$ cat src/rtl/run_monitor_pkg.sv
// rtl/run_monitor_pkg.sv - shared state encoding and constants for the run monitor
package run_monitor_pkg;

  typedef enum logic [2:0] {
    ST_IDLE  = 3'd0,
    ST_RUN   = 3'd1,
    ST_DRAIN = 3'd2,
    ST_DONE  = 3'd3,
    ST_TMO   = 3'd4
  } state_t;

  localparam logic [31:0] DEFAULT_HALT_WORD = 32'h0000DEAD;
  localparam int          DRAIN_BITS        = 8;

endpackage

$ cat src/rtl/run_monitor_if.sv
// rtl/run_monitor_if.sv - fetched instruction tap (valid, word, pc) between processor and monitor
interface run_monitor_if #(
  parameter int DBITS = 32
);

  logic             inst_valid;
  logic [DBITS-1:0] inst_word;
  logic [DBITS-1:0] pc;

  modport master (output inst_valid, inst_word, pc);
  modport slave  (input  inst_valid, inst_word, pc);

endinterface

$ cat src/rtl/pc_history_buf.sv
// rtl/pc_history_buf.sv - circular PC history with newest-first combinational read
// Only instantiated when RUN_MONITOR_PC_HIST_EN is defined.
module pc_history_buf
  import run_monitor_pkg::*;
#(
  parameter int  DBITS = 32,
  parameter int  DEPTH = 8,
  localparam int AW    = $clog2(DEPTH)
) (
  input  logic             clk,
  input  logic             reset,
  input  logic             clr,
  input  logic             wr_en,
  input  logic [DBITS-1:0] wr_data,
  input  logic [AW-1:0]    rd_idx,
  output logic [DBITS-1:0] rd_data
);

  logic [DBITS-1:0] mem [DEPTH];
  logic [AW-1:0]    wptr;
  logic [AW-1:0]    rd_addr;

  always_ff @(posedge clk or negedge reset) begin
    if (!reset) begin
      wptr <= '0;
      for (int i = 0; i < DEPTH; i++) mem[i] <= '0;
    end else if (clr) begin
      wptr <= '0;
      for (int i = 0; i < DEPTH; i++) mem[i] <= '0;
    end else if (wr_en) begin
      mem[wptr] <= wr_data;
      wptr      <= wptr + 1'b1;
    end
  end

  // DEPTH is a power of two, so the AW-bit subtraction wraps modulo DEPTH.
  assign rd_addr = wptr - 1'b1 - rd_idx;
  assign rd_data = mem[rd_addr];

endmodule

$ cat src/rtl/run_monitor.sv
// rtl/run_monitor.sv - cycle/instruction counting run monitor with halt sentinel, drain and timeout
// Optional PC history buffer enabled by defining RUN_MONITOR_PC_HIST_EN.
module run_monitor
  import run_monitor_pkg::*;
#(
  parameter int               DBITS          = 32,
  parameter logic [DBITS-1:0] HALT_WORD      = DBITS'(DEFAULT_HALT_WORD),
  parameter logic [DBITS-1:0] HALT_WORD_ALT  = '1,
  parameter int               DRAIN_CYCLES   = 2,
  parameter int               CNT_BITS       = 32,
  parameter int               TIMEOUT_CYCLES = 0,
  parameter int               HIST_DEPTH     = 8
) (
  input  logic                          clk,
  input  logic                          reset,
  input  logic                          start,
  run_monitor_if.slave                  mon,
  output logic                          running,
  output logic                          done,
  output logic                          timed_out,
  output logic [DBITS-1:0]              halt_pc,
  output logic [CNT_BITS-1:0]           cycle_count,
  output logic [CNT_BITS-1:0]           inst_count,
  input  logic [$clog2(HIST_DEPTH)-1:0] hist_idx,
  output logic [DBITS-1:0]              hist_pc
);

  localparam logic [DRAIN_BITS-1:0] DRAIN_LOAD = DRAIN_BITS'(DRAIN_CYCLES);
  localparam logic [CNT_BITS-1:0]   TMO_LAST   = CNT_BITS'(TIMEOUT_CYCLES - 1);

  state_t                state, state_nxt;
  logic [DRAIN_BITS-1:0] drain_cnt;
  logic                  sentinel;
  logic                  clr, cnt_en, inst_inc, halt_hit;

  // When HALT_WORD_ALT equals HALT_WORD the second compare is redundant, which disables it.
  assign sentinel = mon.inst_valid &&
                    ((mon.inst_word == HALT_WORD) || (mon.inst_word == HALT_WORD_ALT));

  always_ff @(posedge clk or negedge reset) begin
    if (!reset) state <= ST_IDLE;
    else        state <= state_nxt;
  end

  always_comb begin
    state_nxt = state;
    clr       = 1'b0;
    cnt_en    = 1'b0;
    inst_inc  = 1'b0;
    halt_hit  = 1'b0;
    case (state)
      ST_IDLE, ST_DONE, ST_TMO: begin
        if (start) begin
          state_nxt = ST_RUN;
          clr       = 1'b1;
        end
      end
      ST_RUN: begin
        cnt_en = 1'b1;
        if (sentinel) begin
          // A sentinel on the timeout cycle takes priority over the timeout.
          halt_hit  = 1'b1;
          state_nxt = (DRAIN_CYCLES == 0) ? ST_DONE : ST_DRAIN;
        end else begin
          inst_inc = mon.inst_valid;
          if ((TIMEOUT_CYCLES != 0) && (cycle_count == TMO_LAST)) state_nxt = ST_TMO;
        end
      end
      ST_DRAIN: begin
        cnt_en = 1'b1;
        if (drain_cnt <= DRAIN_BITS'(1)) state_nxt = ST_DONE;
      end
      default: state_nxt = ST_IDLE;
    endcase
  end

  always_ff @(posedge clk or negedge reset) begin
    if (!reset) begin
      cycle_count <= '0;
      inst_count  <= '0;
      halt_pc     <= '0;
      drain_cnt   <= '0;
    end else begin
      if (clr) begin
        cycle_count <= '0;
        inst_count  <= '0;
        halt_pc     <= '0;
      end else begin
        if (cnt_en && (cycle_count != '1)) cycle_count <= cycle_count + 1'b1;
        if (inst_inc && (inst_count != '1)) inst_count <= inst_count + 1'b1;
        if (halt_hit) halt_pc <= mon.pc;
      end
      if (halt_hit)                drain_cnt <= DRAIN_LOAD;
      else if (state == ST_DRAIN) drain_cnt <= drain_cnt - 1'b1;
    end
  end

  assign running   = (state == ST_RUN) || (state == ST_DRAIN);
  assign done      = (state == ST_DONE);
  assign timed_out = (state == ST_TMO);

`ifdef RUN_MONITOR_PC_HIST_EN
  pc_history_buf #(
    .DBITS (DBITS),
    .DEPTH (HIST_DEPTH)
  ) u_hist (
    .clk     (clk),
    .reset   (reset),
    .clr     (clr),
    .wr_en   ((state == ST_RUN) && mon.inst_valid),
    .wr_data (mon.pc),
    .rd_idx  (hist_idx),
    .rd_data (hist_pc)
  );
`else
  logic unused_hist_idx;
  assign unused_hist_idx = ^hist_idx;
  assign hist_pc         = '0;
`endif

endmodule
$ cat src/flat_wrapper.sv
// flat-port wrapper written by rule: the top's interface ports become plain ports
module run_monitor_flat import run_monitor_pkg::*;
#(
  parameter int               DBITS          = 32,
  parameter logic [DBITS-1:0] HALT_WORD      = DBITS'(DEFAULT_HALT_WORD),
  parameter logic [DBITS-1:0] HALT_WORD_ALT  = '1,
  parameter int               DRAIN_CYCLES   = 2,
  parameter int               CNT_BITS       = 32,
  parameter int               TIMEOUT_CYCLES = 0,
  parameter int               HIST_DEPTH     = 8
)
  (clk, reset, start, running, done, timed_out, halt_pc, cycle_count, inst_count, hist_idx, hist_pc, mon_inst_valid, mon_inst_word, mon_pc);
  run_monitor_if #(.DBITS(DBITS)) mon_i ();
  input  logic clk;
  input  logic reset;
  input  logic start;
  output logic running;
  output logic done;
  output logic timed_out;
  output logic [DBITS-1:0] halt_pc;
  output logic [CNT_BITS-1:0] cycle_count;
  output logic [CNT_BITS-1:0] inst_count;
  input  logic [$clog2(HIST_DEPTH)-1:0] hist_idx;
  output logic [DBITS-1:0] hist_pc;
  input wire logic [$bits(mon_i.inst_valid)-1:0] mon_inst_valid;
  input wire logic [$bits(mon_i.inst_word)-1:0] mon_inst_word;
  input wire logic [$bits(mon_i.pc)-1:0] mon_pc;
  assign mon_i.inst_valid = mon_inst_valid;
  assign mon_i.inst_word = mon_inst_word;
  assign mon_i.pc = mon_pc;
  run_monitor #(.DBITS(DBITS), .HALT_WORD(HALT_WORD), .HALT_WORD_ALT(HALT_WORD_ALT), .DRAIN_CYCLES(DRAIN_CYCLES), .CNT_BITS(CNT_BITS), .TIMEOUT_CYCLES(TIMEOUT_CYCLES), .HIST_DEPTH(HIST_DEPTH)) u_core (.clk(clk), .reset(reset), .start(start), .mon(mon_i), .running(running), .done(done), .timed_out(timed_out), .halt_pc(halt_pc), .cycle_count(cycle_count), .inst_count(inst_count), .hist_idx(hist_idx), .hist_pc(hist_pc));
endmodule
$ cat config.mk
export PLATFORM = ihp-sg13g2
export DESIGN_NAME = run_monitor_flat
export DESIGN_NICKNAME = d
export VERILOG_FILES = /design/src/rtl/run_monitor_pkg.sv /design/src/rtl/run_monitor_if.sv /design/src/rtl/pc_history_buf.sv /design/src/rtl/run_monitor.sv /design/src/flat_wrapper.sv
export SDC_FILE = /design/constraint.sdc
export NUM_CORES = 1
export LEC_CHECK = 0
export ABC_AREA = 1
export BUFFER_PORTS_ARGS = -buffer_cell sg13g2_buf_1
export CAP_MARGIN = 20
export CORE_MARGIN = 20
export CORE_UTILIZATION = 47
export DETAILED_ROUTE_END_ITERATION = 10
export PLACE_DENSITY = 0.79
export SLEW_MARGIN = 15
export SYNTH_ARGS = -nofsm -noshare
export SYNTH_HDL_FRONTEND = slang
export SYNTH_HIERARCHICAL = 1
export SYNTH_SLANG_ARGS = --single-unit
export TNS_END_PERCENT = 5
$ cat constraint.sdc
create_clock -name clk -period 2.15 [get_ports clk]
set_input_delay 0.3225 -clock clk [delete_from_list [all_inputs] [get_ports clk]]
set_output_delay 0.3225 -clock clk [all_outputs]
set_load 0.005 [all_outputs]
==> results of run 1 <==
[power breakdown]
group	internal, mW	switching [mW]
clock	1.12	0.559
sequential	2.76	0.0352
combinational	0.348	0.477
total	4.23	1.07
[cell usage after synthesis (all sizes together) (7+ instances only)]
| cell type | number |
|---|---|
| nor2 | 57 |
| nand4 | 28 |
| nor3 | 42 |
| a21oi | 38 |
| nand3 | 22 |
| o21ai | 59 |
| buf | 53 |
| nand2b | 7 |
| nor4 | 7 |
| inv | 95 |
| nor2b | 25 |
| nand2 | 94 |
| dfrbpq | 106 |
[metrics by stage]
stage               cell area (um2)  hold WS, ns
finish                        13100        0.196
global route                  13100        0.184
CTS                           12700        0.169
detailed placement            11700        0.280
global placement              11700        0.277
floorplan                      9940        0.276
[layer usage]
metal / global-route usage / up-vias / part of all wire
Metal1: - / 2813 / -
Metal2: 0.235 / 2397 / 0.55
Metal3: 0.138 / 148 / 0.41
Metal4: 0.000403 / 2 / 0.034
Metal5: 0 / - / 0.00013
[path summary, 6_finish.rpt]
check / slack, ns / cells after the start / to / from
worst max-delay path: -0.32 / 26 / u_core/inst_count[21] / u_core/inst_count[1]
worst min-delay path: 0.20 / 3 / u_core/halt_pc[5] / mon_pc[5]
worst max register to register: -0.32 / 26 / u_core/inst_count[21] / u_core/inst_count[1]
worst min register to register: 0.29 / 2 / u_core/halt_pc[5] / u_core/halt_pc[5]
max in group asynchronous: 1.33 / 3 / u_core/inst_count[23] / reset
min in group asynchronous: 0.33 / 1 / u_core/halt_pc[2] / reset
[registers in the layout, summed over array words and instances (netlist names)]
| signal | cells |
|---|---|
| u_core/cycle_count | 32 |
| u_core/drain_cnt | 8 |
| u_core/inst_count | 32 |
| u_core/halt_pc | 32 |
| u_core/state | 2 |
[cell families (layout without fill, tap and decap cells)]
logic type,Yosys count,count (layout)
simple gates,292,292
buf+inv,148,438
flops,106,106
compound gates,104,104
xor+xnor,5,5
other cells,1,33
[final cells by class]
cell class	instances	area [um2]	share of cell area
clock inverter	6	32.7	0.00250
clock buffer	17	749	0.0574
inverter	95	532	0.0407
sequential	106	5200	0.398
tie	33	240	0.0183
timing repair buffer	320	2570	0.197
multi-input combinational	401	3740	0.286
[worst max-delay path: cells and delay by family (launching register included)]
kind                   cells  cell delay (ns)
buffers and inverters     15             1.09
and+or+nand+nor           10             0.95
DFF                        1             0.18
AOI/OAI and AO/OA          1             0.09
[repair_timing]
action	4_1_cts	5_1_grt
setup endpoints to repair	64	64
setup buffers	26	21
pin swaps	8	13
resized for setup	25	36
==> flow_summary.yaml, run 1 <==
outcome:
  outcome: "finished with violations"
  violations: "max-fanout violations, negative setup slack"
critical_path:
  path_common_cell: "buf_1"
  arrival_ns: 2.62
  slowest_stage: "dfrbpq_2"
  critPathCaptureType: "flop"
  critical_path_class: "reg -> reg"
  path_max_fanout: 2
  worst_path_largest_cell_delay_ns: 0.18
  startpoint_type: "flop"
  worst_ep_required_time_ns: 2.29
global_routing:
  grt_pass1_wl_mm: 35.2
  antenna_found_initial: 0
  grt_pass1_vias: 5276
  grt_max_degree: 17
  grt-ovfl-total: 0
  gr-usage-all-layers: 0.0904
cts:
  hold_buffers: 0
  cts-buffers-inserted: 17
  htreeDepth: 4
  clock_tree.root_cell: "buf_8"
  path_clk_slew_ns: 0.03
  cts_num_sinks: 106
  cts_tree: "done"
  cts.path.max_buffers: 2
  clkLatencyLatePin_ns: 0.30
final_layout:
  antennaDiodeCount: 0
  stdcell_count: 978
  post_route_cells_drive_above_1_share: 0.101
  final_common_cell: "buf_1"
  fillers: 1034
  final_util: 0.651
  layout_common_cells: "buf_1 (295), dfrbpq_1 (102), inv_1 (99)"
  area_growth_pct: 34.5
  nets: 1045
synthesis:
  yosysWarnings: 4
  synthCells: 656
  yosysUniqueCellTypes: 28
  synth_top_flop_cell: "dfrbpq_1"
  synthTopCellsByArea: "dfrbpq_1 (53%), nand2_1 (6.7%), o21ai_1 (5.5%), inv_1 (5.3%), nor2_1 (4.3%)"
  ys_ff_latch: 106
  synth-xor-area-share: 0.00747
  synth-simple-area-share: 0.261
  synth_area_um2: 9710
  synth.top_cell.area_share: 0.535
  yosysTopAreaCell: "dfrbpq_1"
  synth_compound_area_frac: 0.0994
  synth.mux.area_fraction: 0
  avgSynthCellArea_um2: 14.8
  synth-seq-area-share: 0.535
  synth_comb_area_leader: "simple AND/OR/NAND/NOR gates"
route:
  wl_metal2_mm: 13.0
  wl_mm: 23.5
  num_vias: 5360
  routedWlPerCell_um: 24.0
  drc: 0
  metal4_length_um: 796
  via_per_inst: 5.48
  ant_nets: 0
  wl_metal3_mm: 9.74
  firstDrtPassIters: 4
  drt-initial-drc-count: 227
timing:
  fmax_ghz: 0.404
  fanout_violations: 1
  skew_ns: 0.0102
  rsz0062_at_grt: "true"
  post-route-period-util: 1.15
  fin_crit_ns: 2.47
  finalSetupViolCount: 63
  max_slew.worst_pin.slew_ns: 0.327
  maxSlewHeadroom: 0.870
  hold_viol_final: 0
  tns_ns: -9.76
  fin_ws_ns: -0.324
  slew_viol_final: 0
die:
  io_pins: 202
  std_cell_rows: 37
  die_area_um2: 33800
  core_area_um2: 20100
  dieHeight_um: 184
  start_util: 0.484
  die_w_um: 184
  n_tap_cell: 0
placement:
  dpl.hpwl_mm: 18.3
  dp.cells: 912
  gp_congestion: 0.578
  dpl_worst_slack_ns: -0.254
  port_buffers: 165
power_and_ir_drop:
  power_density_nw_per_um2: 406
  p_leak_nw: 511
  irDropWorstVdd_uv: 11300
  total_power_mw: 5.30
min_path:
  hold_path.class: "in -> reg"
job:
  maxCapViolations: 0
No activity file was read; power rests on OpenSTA's default activity.
==> run 2, diff against run 1 <==
- ABC_AREA: 1 -> default
- CORE_UTILIZATION: 47 -> 48
==> run 2 against run 1 <==
Effect of this change:
- the flow finishes with violations (max-fanout violations)
- sequential power rose by 2%
- sequential share of layout area is 0.92 points higher
- flip-flop and latch count is the same
==> flow_summary.yaml, run 2 <==
placement:
  dpl_worst_slack_ns: 0.316
  dp.cells: 880
  port_buffers: 165
  gp_congestion: 0.595
  dpl.hpwl_mm: 18.1
synthesis:
  synth-seq-area-share: 0.481
  avgSynthCellArea_um2: 15.5
  synthTopCellsByArea: "dfrbpq_1 (48%), o21ai_1 (8.3%), nand2_1 (6.1%), buf_1 (4.0%), a21oi_1 (3.5%)"
  yosysUniqueCellTypes: 37
  ys_ff_latch: 106
  synth_top_flop_cell: "dfrbpq_1"
  synth.most_common_cell: "dfrbpq_1"
  synth_area_um2: 10800
  synthCells: 697
  yosysWarnings: 4
  synth.top_cell.area_share: 0.481
  yosysTopAreaCell: "dfrbpq_1"
  synth_common_cells: "dfrbpq_1 (106), o21ai_1 (99), nand2_1 (91), buf_1 (59), a21oi_1 (42)"
power_and_ir_drop:
  power_density_nw_per_um2: 381
  p_leak_nw: 614
  total_power_mw: 4.86
  irDropWorstVdd_uv: 8690
timing:
  hold_viol_final: 0
  maxSlewHeadroom: 0.847
  finalSetupViolCount: 0
  hold_slack_ns: 0.185
  max_slew.worst_pin.slew_ns: 0.383
  rsz0062_at_grt: "false"
  slew_viol_final: 0
  fmax_ghz: 0.574
  fin_ws_ns: 0.407
  tns_ns: 0
  skew_ns: 0.00663
  fin_crit_ns: 1.74
  post-route-period-util: 0.811
  fanout_violations: 1
die:
  core_area_um2: 21500
  die_w_um: 190
  std_cell_rows: 38
  dieHeight_um: 190
  die_area_um2: 36100
  start_util: 0.502
  io_pins: 202
  n_tap_cell: 0
critical_path:
  critPathCaptureType: "flop"
  crit_start: "u_core/cycle_count[1]"
  path_max_fanout: 8
  reg2reg_from: "u_core/cycle_count[1]"
  arrival_ns: 1.91
  startpoint_type: "flop"
  critical_path_class: "reg -> reg"
  worst_ep_required_time_ns: 2.32
cts:
  cts.path.max_buffers: 2
  cts_num_sinks: 106
  hold_buffers: 0
  cts_tree: "done"
  post-cts-setup-buffer-count: 0
  clkLatencyLatePin_ns: 0.29
  clock_tree.root_cell: "buf_8"
  cts-buffers-inserted: 17
  cts_resized: 0
  path_clk_slew_ns: 0.03
  htreeDepth: 4
final_layout:
  nets: 970
  area_growth_pct: 18.1
  top_regs: "u_core/cycle_count: 32 flops, u_core/halt_pc: 32 flops, u_core/inst_count: 32 flops"
  final_common_cell: "buf_1"
  layout_common_cells: "buf_1 (233), dfrbpq_1 (106), o21ai_1 (99)"
  stdcell_count: 903
  antennaDiodeCount: 0
  fillers: 1148
  post_route_cells_drive_above_1_share: 0.0365
route:
  firstDrtPassIters: 4
  drt-initial-drc-count: 297
  drc: 0
  num_vias: 5386
  ant_nets: 0
  wl_mm: 22.7
  routedWlPerCell_um: 25.2
  via_per_inst: 5.96
min_path:
  worstHoldStart: "mon_pc[12]"
  hold_path.class: "in -> reg"
global_routing:
  grt_max_degree: 17
  grt_pass1_wl_mm: 35.1
  gr-usage-all-layers: 0.0834
  antenna_found_initial: 0
  grt-ovfl-total: 0
  grt_pass1_vias: 5288
job:
  maxCapViolations: 0
outcome:
  outcome: "finished with violations"
  violations: "max-fanout violations"
run 2: layout make-up:
| type | count | area [um2] | share of cell area |
|---|---|---|---|
| flip-flops and latches | 106 | 5190 | 0.407 |
| multi-input cells | 487 | 4690 | 0.368 |
| tie cells | 33 | 240 | 0.0188 |
| inverters | 15 | 83.5 | 0.00655 |
| clock inverters | 6 | 32.7 | 0.00256 |
| repair buffers | 239 | 1770 | 0.138 |
| clock buffers | 17 | 749 | 0.0588 |
run 2: kinds of logic (layout without fill, tap and decap cells):
group                     Yosys count  after routing  share of synthesized area
DFF                               106            106                      0.481
other                               1             33                   0.000672
and+or+nand+nor                   322            322                      0.283
AOI/OAI and AO/OA                 151            151                      0.130
buffers and inverters             103            277                     0.0840
muxes                               8              8                     0.0134
xor gates and xnor gates            6              6                    0.00807
run 2: routing by layer:
layer   track usage  routed length, um  part of all wire  vias up
Metal5            0                  0                 0        -
Metal4     0.000989                410             0.018        0
Metal3        0.135              10600              0.47       86
Metal2        0.205              11700              0.52     2430
Metal1            -                  -                 -     2870
run 2: worst max-delay path: stages, from the launching register on:
cell and delay, ns:
dfrbpq_1 0.25, and4_1 0.24, nand4_1 0.35, buf_1 0.19
nor2_2 0.07, a21o_2 0.16, buf_1 0.20, o21ai_1 0.11
o21ai_1 0.05
run 2: path summary, 6_finish.rpt:
check,to,slack [ns],cells past startpoint
max,u_core/cycle_count[20],0.41,8
min,u_core/halt_pc[12],0.18,3
max reg2reg,u_core/cycle_count[20],0.41,8
min reg2reg,u_core/halt_pc[31],0.29,2
max in group asynchronous,u_core/cycle_count[4],1.22,4
min in group asynchronous,u_core/halt_pc[3],0.40,2
run 2: stage by stage:
step | area, um2 | util
after floorplan | 11000 | -
after global placement | 12000 | 0.556
after detailed placement | 12000 | 0.556
after CTS | 12800 | 0.593
after global routing | 12800 | 0.593
final | 12800 | 0.593
run 2: report_power, final:
part           internal, mW  switching, mW
Combinational         0.122          0.188
Clock                  1.12          0.581
Sequential             2.77         0.0730
Total                  4.02          0.841
==> run 3, diff against run 2 <==
- ABC_AREA: default -> 1
- CORE_UTILIZATION: 48 -> 47
- clock period: 2.15 -> 1.5 ns (I/O delays scaled with it)
==> run 3 against run 2 <==
Effect of this change:
- combinational power rose to 4.0 times the previous value
- highest routed layer unchanged
- worst setup slack got worse by 1.3 ns
- cell count rose by 15%
- the run ends with max-fanout violations, negative setup slack unresolved
- critical path depth rose by 13
- count of clock-buffer cells in the layout rose by 9
- utilization rose by 8.5 points
- critical path type unchanged
- die area fell by 6.5%
- sequential share of layout area fell by 2.5 points
==> flow_summary.yaml, run 3 (synthesis results as in run 1) <==
placement:
  dpl_worst_slack_ns: -0.899
  port_buffers: 165
  dpl.hpwl_mm: 19.0
  gp_congestion: 0.578
route:
  via_per_inst: 5.35
  firstDrtPassIters: 4
  drc: 0
  num_vias: 5553
  drt-initial-drc-count: 297
  routedWlPerCell_um: 23.5
  wl_mm: 24.4
  ant_nets: 0
critical_path:
  reg2reg_from: "u_core/inst_count[0]"
  slowest_stage: "dfrbpq_2"
  r2r-end: "u_core/inst_count[7]"
  worst_ep_required_time_ns: 1.67
  path_max_fanout: 6
  worst-path-buf-inv: 3
  path_cells: "nand3_1 > nor2b_1 > nand2_2 > nor3_2 > nand3_1 > nor3_2 > nand4_1 > nand3b_1 > buf_1 > nor2b_2 > nand3_1 > nor3_2 > nand3_1 > nor2_2 > nand3_1 > nand2_2 > buf_8 > buf_16 > nor2_2 > nor2_2 > nor3_2"
  arrival_ns: 2.59
  rrSetupSlack_ns: -0.92
  startpoint_type: "flop"
  path_common_cell: "nand3_1"
  critPathTopFamily: "simple AND/OR/NAND/NOR gates"
  worst_path_largest_cell_delay_ns: 0.19
  worstRegToRegCells: 21
  critPathCaptureType: "flop"
  critical_path_class: "reg -> reg"
min_path:
  worstHoldStart: "mon_pc[25]"
  hold_path.class: "in -> reg"
  min_to: "u_core/halt_pc[25]"
  hold-path-cell-count: 3
power_and_ir_drop:
  power_density_nw_per_um2: 571
  irDropWorstVdd_uv: 10900
  p_leak_nw: 485
  total_power_mw: 7.77
cts:
  clock_tree.root_cell: "buf_8"
  cts_tree: "done"
  htreeDepth: 4
  cts.path.max_buffers: 2
  path_clk_slew_ns: 0.03
  cts_num_sinks: 106
  cts-buffers-inserted: 17
  clkLatencyLatePin_ns: 0.30
die:
  die_area_um2: 33800
  std_cell_rows: 37
  core_area_um2: 20100
  n_tap_cell: 0
  die_w_um: 184
  start_util: 0.484
  dieHeight_um: 184
  io_pins: 202
timing:
  maxSlewHeadroom: 0.860
  fmax_ghz: 0.413
  fin_ws_ns: -0.924
  slew_viol_final: 0
  rsz0062_at_grt: "true"
  skew_ns: 0.00943
  post-route-period-util: 1.62
  finalSetupViolCount: 64
  fin_crit_ns: 2.42
  hold_viol_final: 0
  fanout_violations: 1
  tns_ns: -53.96
  max_slew.worst_pin.slew_ns: 0.351
outcome:
  violations: "max-fanout violations, negative setup slack"
  outcome: "finished with violations"
final_layout:
  antennaDiodeCount: 0
  top_regs: "u_core/cycle_count: 32 flops, u_core/halt_pc: 32 flops, u_core/inst_count: 32 flops"
  area_growth_pct: 40.1
  post_route_cells_drive_above_1_share: 0.117
  fillers: 1001
  seqCellArea_um2: 5200
  layout_common_cells: "buf_1 (352), dfrbpq_1 (102), inv_1 (99)"
  nets: 1096
  multi_input_area_um2: 3830
  final_common_cell: "buf_1"
global_routing:
  grt_max_degree: 17
  antenna_found_initial: 0
  grt_pass1_wl_mm: 37.5
  grt-ovfl-total: 0
  grt_pass1_vias: 5668
  gr-usage-all-layers: 0.0965
job:
  maxCapViolations: 0
[run 3: cell count changes in the layout (fill, tap and decap cells not counted), sizes merged, moves of 18 or more]
cell | previous run | this run
inv | 21 | 101
or3 | 24 | 0
nor2 | 32 | 57
o21ai | 99 | 59
nor3 | 24 | 42
buf | 256 | 397
nor2b | 5 | 25
and2 | 24 | 1
[run 3: where the power goes]
group / switching, mW / total, mW / internal [mW]
sequential: 0.0498 / 4.00 / 3.95
clock: 0.842 / 2.52 / 1.68
combinational: 0.701 / 1.25 / 0.545
total: 1.59 / 7.77 / 6.17
[run 3: worst min-delay path, stage by stage]
cell and delay (ns):
buf_1 0.05, inv_1 0.03, o21ai_1 0.05
[run 3: worst max-delay path by stage]
stage	startpoint	endpoint	slack [ns]	depth (start not counted)
2_1_floorplan	u_core/cycle_count[0]	u_core/cycle_count[25]	-0.74	18
3_3_place_gp	u_core/inst_count[1]	u_core/inst_count[3]	-0.83	19
3_5_place_dp	u_core/inst_count[0]	u_core/inst_count[0]	-0.90	18
4_1_cts	u_core/cycle_count[0]	u_core/cycle_count[5]	-0.79	17
5_1_grt	u_core/inst_count[1]	u_core/inst_count[7]	-1.14	21
6_report	u_core/inst_count[0]	u_core/inst_count[7]	-0.92	21
[run 3: area by class of cell]
cell class	count	share of cell area
clock inverters	6	0.00240
tie cells	33	0.0176
inverters	95	0.0391
clock buffers	26	0.0599
flip-flops and latches	106	0.382
multi-input cells	401	0.282
repair buffers	371	0.217
[run 3: metrics by stage]
stage / util / hold WS (ns) / instance area (um2) / cells
after floorplan: - / 0.276 / 9950 / 688
after global placement: 0.602 / 0.276 / 12100 / 966
after detailed placement: 0.602 / 0.278 / 12100 / 966
after CTS: 0.663 / 0.0754 / 13300 / 1037
after global routing: 0.678 / 0.0720 / 13600 / 1038
final: 0.678 / 0.0929 / 13600 / 1038
[run 3: timing repair]
action / in CTS / in global routing
gates cloned: 0 / 0
hold endpoints to repair: 0 / 0
endpoints found under the setup margin: 64 / 64
setup buffers: 39 / 9
pin swaps: 12 / 29
hold buffers: 0 / 0
resized for setup: 22 / 53
[run 3: metal layers]
layer	GRT usage	wire length, um
Metal2	0.249	13200
Metal3	0.148	10300
Metal4	0.00161	919
Metal5	0	0
